===== config.mk =====
export PLATFORM = asap7
export DESIGN_NAME = key_debounce_encoder_flat
export DESIGN_NICKNAME = d
export VERILOG_FILES = /design/src/rtl/key_debounce_encoder_pkg.sv /design/src/rtl/key_debounce_encoder_if.sv /design/src/rtl/key_debounce_cell.sv /design/src/rtl/key_debounce_encoder.sv /design/src/flat_wrapper.sv
export SDC_FILE = /design/constraint.sdc
export NUM_CORES = 1
export LEC_CHECK = 0
export CORE_ASPECT_RATIO = 1.4
export CORE_MARGIN = 3
export CORE_UTILIZATION = 51
export CORNER = BC
export CTS_CLUSTER_DIAMETER = 40
export CTS_CLUSTER_SIZE = 24
export DETAILED_ROUTE_END_ITERATION = 16
export DONT_BUFFER_PORTS = 1
export MAX_ROUTING_LAYER = M5
export PLACE_DENSITY = 0.66
export SLEW_MARGIN = 20
export SYNTH_ARGS = -nofsm -noshare
export SYNTH_HDL_FRONTEND = slang
export SYNTH_SLANG_ARGS = --single-unit

===== constraint.sdc =====
# times in ps, capacitances in fF
create_clock -name clk -period 730 [get_ports clk]
set_clock_uncertainty 15 [all_clocks]
set_input_delay 146 -clock clk [delete_from_list [all_inputs] [get_ports clk]]
set_output_delay 146 -clock clk [all_outputs]
set_load 1 [all_outputs]

===== src/rtl/key_debounce_encoder_pkg.sv =====
// Shared constants and types for the piano key input stage.
package key_debounce_encoder_pkg;

  localparam int unsigned NOTE_W   = 4;
  localparam int unsigned NUM_KEYS = 8;

  typedef logic [NOTE_W-1:0] note_code_t;

  localparam note_code_t NOTE_SILENT = 4'd0;

  typedef struct packed {
    note_code_t code;
    logic       octave;
  } note_t;

  function automatic int unsigned ms_to_cycles(input int unsigned clk_hz,
                                               input int unsigned ms);
    return clk_hz / 1000 * ms;
  endfunction

endpackage


===== src/rtl/key_debounce_encoder_if.sv =====
// Raw switch inputs and conditioned note outputs of the key input stage.
interface key_debounce_encoder_if;
  import key_debounce_encoder_pkg::*;

  logic [NUM_KEYS-1:0] key_raw;
  logic                octave_raw;
  logic [NUM_KEYS-1:0] key_stable;
  note_code_t          note_code;
  logic                note_octave;
  logic                note_valid;
  logic                multi_press;

  modport master (
    output key_raw, octave_raw,
    input  key_stable, note_code, note_octave, note_valid, multi_press
  );

  modport slave (
    input  key_raw, octave_raw,
    output key_stable, note_code, note_octave, note_valid, multi_press
  );

endinterface


===== src/rtl/key_debounce_cell.sv =====
// One switch input: 2-flop synchroniser followed by a stable-time debouncer.
module key_debounce_cell #(
  parameter int unsigned DB_CYCLES = 4
) (
  input  logic clk,
  input  logic rst,
  input  logic i_raw,
  output logic o_stable
);

  localparam int unsigned    CNT_W    = $clog2(DB_CYCLES);
  localparam logic [CNT_W-1:0] CNT_LAST = CNT_W'(DB_CYCLES - 1);

  logic             r_meta;
  logic             r_sync;
  logic             r_stable;
  logic [CNT_W-1:0] r_cnt;

  // Any return of the synchronised input to the stable value restarts the count.
  always_ff @(posedge clk or posedge rst) begin
    if (rst) begin
      r_meta   <= 1'b0;
      r_sync   <= 1'b0;
      r_stable <= 1'b0;
      r_cnt    <= '0;
    end else begin
      r_meta <= i_raw;
      r_sync <= r_meta;
      if (r_sync == r_stable) begin
        r_cnt <= '0;
      end else if (r_cnt == CNT_LAST) begin
        r_stable <= r_sync;
        r_cnt    <= '0;
      end else begin
        r_cnt <= r_cnt + 1'b1;
      end
    end
  end

  assign o_stable = r_stable;

endmodule


===== src/rtl/key_debounce_encoder.sv =====
// Debounces the note keys and octave switch, priority-encodes the lowest
// pressed key into a registered note code and strobes on every note change.
module key_debounce_encoder #(
  parameter int unsigned CLK_HZ      = 100_000_000,
  parameter int unsigned DEBOUNCE_MS = 20,
  parameter int unsigned NUM_KEYS    = key_debounce_encoder_pkg::NUM_KEYS
) (
  input  logic                   clk,
  input  logic                   rst,
  key_debounce_encoder_if.slave  kb
);
  import key_debounce_encoder_pkg::*;

  localparam int unsigned DB_CYCLES = ms_to_cycles(CLK_HZ, DEBOUNCE_MS);

  logic [NUM_KEYS:0] w_raw;
  logic [NUM_KEYS:0] w_stable;
  note_t             w_next;
  logic              w_multi;
  note_t             r_note;
  logic              r_valid;
  logic              r_multi;

  // Bit NUM_KEYS carries the octave switch through the same cell as the keys.
  assign w_raw = {kb.octave_raw, kb.key_raw};

  for (genvar g = 0; g <= NUM_KEYS; g++) begin : g_cell
    key_debounce_cell #(
      .DB_CYCLES (DB_CYCLES)
    ) u_cell (
      .clk      (clk),
      .rst      (rst),
      .i_raw    (w_raw[g]),
      .o_stable (w_stable[g])
    );
  end

  always_comb begin
    w_next.code   = NOTE_SILENT;
    w_next.octave = w_stable[NUM_KEYS];
    for (int unsigned i = NUM_KEYS; i > 0; i--) begin
      if (w_stable[i-1]) begin
        w_next.code = NOTE_W'(i);
      end
    end
    w_multi = ($countones(w_stable[NUM_KEYS-1:0]) > 1);
  end

  always_ff @(posedge clk or posedge rst) begin
    if (rst) begin
      r_note  <= '0;
      r_valid <= 1'b0;
      r_multi <= 1'b0;
    end else begin
      r_note  <= w_next;
      r_valid <= (w_next != r_note);
      r_multi <= w_multi;
    end
  end

  assign kb.key_stable  = w_stable[NUM_KEYS-1:0];
  assign kb.note_code   = r_note.code;
  assign kb.note_octave = r_note.octave;
  assign kb.note_valid  = r_valid;
  assign kb.multi_press = r_multi;

endmodule


===== src/flat_wrapper.sv =====
// flat-port wrapper written by rule: the top's interface ports become plain ports
module key_debounce_encoder_flat import key_debounce_encoder_pkg::*;
#(
  parameter int unsigned CLK_HZ      = 100_000_000,
  parameter int unsigned DEBOUNCE_MS = 20,
  parameter int unsigned NUM_KEYS    = key_debounce_encoder_pkg::NUM_KEYS
)
  (clk, rst, kb_key_raw, kb_octave_raw, kb_key_stable, kb_note_code, kb_note_octave, kb_note_valid, kb_multi_press);
  key_debounce_encoder_if kb_i ();
  input  logic clk;
  input  logic rst;
  input wire logic [$bits(kb_i.key_raw)-1:0] kb_key_raw;
  input wire logic [$bits(kb_i.octave_raw)-1:0] kb_octave_raw;
  output wire logic [$bits(kb_i.key_stable)-1:0] kb_key_stable;
  output wire logic [$bits(kb_i.note_code)-1:0] kb_note_code;
  output wire logic [$bits(kb_i.note_octave)-1:0] kb_note_octave;
  output wire logic [$bits(kb_i.note_valid)-1:0] kb_note_valid;
  output wire logic [$bits(kb_i.multi_press)-1:0] kb_multi_press;
  assign kb_i.key_raw = kb_key_raw;
  assign kb_i.octave_raw = kb_octave_raw;
  assign kb_key_stable = kb_i.key_stable;
  assign kb_note_code = kb_i.note_code;
  assign kb_note_octave = kb_i.note_octave;
  assign kb_note_valid = kb_i.note_valid;
  assign kb_multi_press = kb_i.multi_press;
  key_debounce_encoder #(.CLK_HZ(CLK_HZ), .DEBOUNCE_MS(DEBOUNCE_MS), .NUM_KEYS(NUM_KEYS)) u_core (.clk(clk), .rst(rst), .kb(kb_i));
endmodule

==> flow_summary.ini, run 1 <==
[timing]
fmax_mhz = 3090
slew_viol_final = 0
setup_ws_ps = 406
hold_viol = 0
setup_violations = 0
period_share = 0.443
fin_tns_setup_ps = 0
slew-limit-headroom = 0.337
tightest_slew_ps = 212
rsz0062_at_grt = no
fin_crit_ps = 324

[power]
p_int_w = 0.000358
powerDensity_nw_per_um2 = 3130
seqPwrFrac = 0.520
sw_frac_of_total = 0.329
leakagePower_nw = 72.8
p_sw_w = 0.000176
pwr-share-comb = 0.078
ir_drop_mv = 1.79
clockPowerShare = 0.402

[cts]
clkLatencyLatePin_ps = 70
post_cts_resized = 0
cts_tree = done
cts_htree_levels = 1
hold_buffers = 0
cts_setup_buffers = 0
cts_made_buffers = 13
cts.clk_slew.worst_paths_ps = 20
cts_sinks = 223
cts-root-buf = BUFx4
clk_path_buf_depth = 3

[min_path]
hold_start = u_core.g_cell[6].u_cell.r_meta
min_path_type = reg -> reg
hold_depth = 1
min_to = u_core.g_cell[6].u_cell.r_sync

[global_route]
grt_pass1_vias = 8558
grt_max_degree = 121
grt_usage = 0.0664
grt_pass1_wl_microns = 4010
grt_remaining_overflow = 0

[final_layout]
areaGrowthSynthToFinish_pct = 8.91
final_cells = 1342
final_util = 0.571
nNetsFinal = 1203
multiInputGateArea_sq_um = 66.3
fillers = 1566
drive_gt1_frac = 0.169
diodes = 0
regArea_sq_um = 84.5
final_area_sq_um = 170

[routing]
dr.pass1.iters = 3
wl_m4_microns = 171
drc_errors = 0
routed-wl-m3_microns = 1230
viasPerCell = 6.88
dr_total_vias = 9227
antenna_left = 0
drt_iter0_drc = 288
drt-m2-wl_microns = 925
detail_route.wl_per_cell_microns = 1.75
wirelength_microns = 2350

[critical_path]
r2r_cells = 5
reg2reg_from = u_core.g_cell[7].u_cell.r_cnt[0]
r2r_end = u_core.g_cell[7].u_cell.r_cnt[18]
r2r_slack_ps = 455
worst-path-max-fanout = 9
start_kind = register
path_delay_family = flip-flops
critPathBufInv = 1
max_stage_delay_ps = 69
criticalPathCategory = reg -> out
worstPathRequired_ps = 569
critical_path_arrival_ps = 163
critical-path-slowest-cell = DFFASRHQNx1
cp-startpoint = u_core.g_cell[0].u_cell.o_stable
path_cells = INVx1
cp-end-kind = primary output

[die]
dieArea_sq_um = 556
die_h_microns = 26.7
core_sq_um = 299
num_io_pins = 26
die_x_microns = 20.8
std_cell_rows = 75
initial_core_util = 0.524

[yosys]
synth_xor_area_frac = 0.0574
syn_inst = 990
yosys.area_share.simple = 0.316
yosysTopAreaCell = DFFASRHQNx1
syn_avg_cell_area_sq_um = 0.158
synth_comb_area_leader = simple AND/OR/NAND/NOR gates
synth_area_sq_um = 156
seq_area_frac_synth = 0.540
ys_seq_elements = 223
synth_area_leaders = DFFASRHQNx1 54%, AND3x1 7.6%, NAND2x1 6.5%
synth_compound_area_frac = 0.0493
synthAdderAreaFrac = 0.000839
ys_warn_count = 1
netlist.area_leader.share = 0.540
synthDistinctLibCells = 27

[placement]
dp_hpwl_microns = 1660
place_area_sq_um = 168
dp_cells = 1327
io_buffers = 0
globalplace.congestion = 0.567
pre_cts_slack_ps = 440

[job]
cap_violations = 0

[run_status]
outcome = finished, final reports clean
## synthesized netlist by cell type
| cell | instances |
|---|---|
| AND2x2 | 56 |
| AND2x4 | 1 |
| AND3x1 | 135 |
| AND4x1 | 17 |
| AND5x1 | 5 |
| AO21x1 | 1 |
| AOI21x1 | 2 |
| AOI22x1 | 1 |
| BUFx2 | 33 |
| BUFx3 | 4 |
| DFFASRHQNx1 | 223 |
| INVx1 | 63 |
| MAJx2 | 1 |
| NAND2x1 | 116 |
| NOR2x1 | 16 |
| NOR3x1 | 3 |
| OA211x2 | 9 |
| OA21x2 | 11 |
| OA222x2 | 1 |
| OAI21x1 | 42 |
| OR2x2 | 48 |
| OR3x1 | 72 |
| OR4x1 | 49 |
| OR5x1 | 24 |
| TIEHIx1 | 1 |
| XNOR2x2 | 12 |
| XOR2x2 | 44 |
## per-stage QoR
stage / hold WS (ps) / total power, W
final: 12.0 / 0.000534
after CTS: 13.0 / 0.000540
after detailed placement: 16.3 / 0.000327
after floorplan: 15.8 / 0.000324
after global routing: 12.8 / 0.000555
after global placement: 16.2 / 0.000327
## sequential cells by signal (all words and copies together), names as in the netlist
register	flops
u_core.g_cell.u_cell.r_sync	9
u_core.kb.note_code	4
u_core.kb.note_valid	1
u_core.g_cell.u_cell.o_stable	9
u_core.kb.note_octave	1
u_core.g_cell.u_cell.r_cnt	189
u_core.kb.multi_press	1
u_core.g_cell.u_cell.r_meta	9
## how the worst max path moves through the flow
stage | end | cells past startpoint
floorplan | u_core.g_cell[0].u_cell.o_stable | 1
global placement | u_core.g_cell[1].u_cell.r_cnt[17] | 2
detailed placement | u_core.g_cell[1].u_cell.r_cnt[17] | 2
CTS | kb_key_stable[0] | 1
global route | kb_key_stable[0] | 1
finish | kb_key_stable[0] | 1
## final cells by class
type	instances	area share
Sequential cell	223	0.496
Multi-Input combinational cell	666	0.389
Tie cell	223	0.0573
Tap cell	150	0.0257
Inverter	63	0.0163
Clock buffer	13	0.0121
Clock inverter	2	0.00171
Timing Repair Buffer	2	0.00137
## layer usage
| metal | vias up | GRT usage | share of wire |
|---|---|---|---|
| M1 | 3558 | - | - |
| M2 | 5337 | 0.117 | 0.39 |
| M3 | 305 | 0.109 | 0.52 |
| M4 | 27 | 0.0130 | 0.073 |
| M5 | 0 | 0.00729 | 0.014 |
| M6 | 0 | - | 0 |
| M7 | - | - | 0 |
## cells in the final DEF (no fill, tap or decap), types with 42 or more instances in the layout
| cell type | Yosys | final |
|---|---|---|
| INVx1 | 63 | 62 |
| OR4x1 | 49 | 49 |
| OR2x2 | 48 | 48 |
| AND3x1 | 135 | 135 |
| OR3x1 | 72 | 72 |
| XOR2x2 | 44 | 44 |
| TIEHIx1 | 1 | 223 |
| NAND2x1 | 116 | 116 |
| OAI21x1 | 42 | 42 |
| DFFASRHQNx1 | 223 | 223 |
| AND2x2 | 56 | 56 |
## power by group through the flow
stage	combinational (W)	clock, W	sequential [W]
after detailed placement	0.0000412	0	0.000286
after global placement	0.0000413	0	0.000286
final	0.0000415	0.000215	0.000278
after global routing	0.0000446	0.000233	0.000278
after floorplan	0.0000380	0	0.000286
after CTS	0.0000414	0.000221	0.000278
## cell families after synthesis
logic type / after synthesis
AOI/OAI and AO/OA: 67
adders and majority gates: 1
buffers and inverters: 100
DFF: 223
other: 1
xor gates and xnor gates: 56
and+or+nand+nor: 542
Power figures use the tool's default switching activity.
==> run 2: changes to the inputs <==
PLACE_DENSITY = 0.68   (was 0.66)
clock period = 290 ps   (was 730 ps; I/O delays follow)
==> run 2 against run 1 <==
  * The run now ends with hold timing unresolved
  * Die area stayed put
  * Wire length increased by 4.2%
  * Via count up 2.4%
  * Final cell count grew 3.5%
  * Sequential power grew to 2.5 times the previous value
==> flow_summary.ini, run 2 (synthesized netlist as in run 1, its figures left out) <==
[timing]
rsz0062_at_grt = no
setup_violations = 0
slew_viol_final = 0
slew-limit-headroom = 0.445
tightest_slew_ps = 177
fin_crit_ps = 254
setup_ws_ps = 36.1
hold_viol = 3
hold_ws_ps = -0.575
fmax_mhz = 3940
period_share = 0.876
fin_tns_setup_ps = 0

[run_status]
failed_checks = hold timing
outcome = finished, violations left

[final_layout]
fillers = 1565
areaGrowthSynthToFinish_pct = 11.4
largest_reg_flops = 189
final_cells = 1389
diodes = 0
final_cell_mix = 223 x DFFASRHQNx1, 223 x TIEHIx1, 135 x AND3x1
drive_gt1_frac = 0.200
top_register = u_core.g_cell.u_cell.r_cnt
nNetsFinal = 1251

[global_route]
grt_pass1_vias = 8981
grt_pass1_wl_microns = 4110
grt_remaining_overflow = 0
grt_usage = 0.0686
grt_max_degree = 71

[routing]
drc_errors = 0
wirelength_microns = 2450
detail_route.wl_per_cell_microns = 1.77
antenna_left = 0
dr.pass1.iters = 4
dr_total_vias = 9445
viasPerCell = 6.80
drt_iter0_drc = 233

[critical_path]
critical_path_arrival_ps = 292
endpoint = u_core.g_cell[3].u_cell.r_cnt[20]
worstPathRequired_ps = 328
cp-startpoint = u_core.g_cell[3].u_cell.r_cnt[0]
cp-end-kind = register
worst-path-max-fanout = 9
r2r_cells = 5
reg2reg_from = u_core.g_cell[3].u_cell.r_cnt[0]
start_kind = register
r2r_end = u_core.g_cell[3].u_cell.r_cnt[20]
criticalPathCategory = reg -> reg
r2r_slack_ps = 36

[placement]
io_buffers = 0
dp_cells = 1337
pre_cts_slack_ps = 39.7
dp_hpwl_microns = 1740
globalplace.congestion = 0.602

[die]
die_h_microns = 26.7
core_sq_um = 299
std_cell_rows = 75
num_io_pins = 26
dieArea_sq_um = 556
die_x_microns = 20.8
initial_core_util = 0.524

[cts]
post_cts_resized = 0
clkLatencyLatePin_ps = 68
cts.clk_slew.worst_paths_ps = 20
cts_tree = done
cts-root-buf = BUFx4
cts_sinks = 223
cts_made_buffers = 13
clk_path_buf_depth = 3
cts_htree_levels = 1

[power]
ir_drop_mv = 3.56
powerDensity_nw_per_um2 = 7790
power_w = 0.00136
leakagePower_nw = 75.9

[min_path]
min_path_type = in -> async

[job]
cap_violations = 0
[run 2: what timing repair did]
| action | in CTS | in global routing |
|---|---|---|
| hold buffers | 38 | 0 |
| endpoints found under the hold margin | 74 | 0 |
| setup buffers | 0 | 0 |
[run 2: metrics by stage]
stage | utilization | instance area (sq um)
after floorplan | - | 166
after global placement | 0.567 | 169
after detailed placement | 0.567 | 169
after CTS | 0.583 | 174
after global routing | 0.583 | 174
final | 0.583 | 174
[run 2: layout make-up]
cell class | count | area (sq um) | area share
Timing Repair Buffer | 50 | 4.11 | 0.0236
Multi-Input combinational cell | 666 | 66.3 | 0.381
Tap cell | 150 | 4.37 | 0.0251
Clock inverter | 1 | 0.219 | 0.00126
Clock buffer | 13 | 2.06 | 0.0118
Sequential cell | 223 | 84.5 | 0.485
Inverter | 63 | 2.80 | 0.0161
Tie cell | 223 | 9.75 | 0.0560
[run 2: critical path, stage by stage (launching register included)]
cell and delay (ps):
DFFASRHQNx1 56, OR5x1 53, OR4x1 44, OR4x1 33
XOR2x2 26, AND2x2 14
[run 2: how the worst min path moves through the flow]
| stage | end | slack [ps] |
|---|---|---|
| finish | u_core.g_cell[5].u_cell.r_cnt[16] | -0.6 |
| detailed placement | u_core.g_cell[4].u_cell.r_sync | 16 |
| global placement | u_core.g_cell[0].u_cell.r_sync | 16 |
| floorplan | u_core.g_cell[0].u_cell.r_sync | 16 |
| CTS | u_core.g_cell[5].u_cell.r_cnt[18] | 2 |
| global route | u_core.g_cell[5].u_cell.r_cnt[18] | 2 |
[run 2: per-layer routing]
| layer | wire, microns | GRT usage | vias to the layer above |
|---|---|---|---|
| M3 | 1310 | 0.117 | 307 |
| M1 | - | - | 3653 |
| M2 | 927 | 0.114 | 5451 |
| M6 | 0 | - | 0 |
| M5 | 44 | 0.00893 | 0 |
| M4 | 171 | 0.0137 | 34 |
| M7 | 0 | - | - |
[run 2: power breakdown]
part           internal [W]  total [W]  switching [W]  leakage (nW)
Sequential         0.000680   0.000699      0.0000186          22.7
Clock              0.000190   0.000538       0.000348          1.96
Combinational     0.0000407   0.000119      0.0000786          51.2
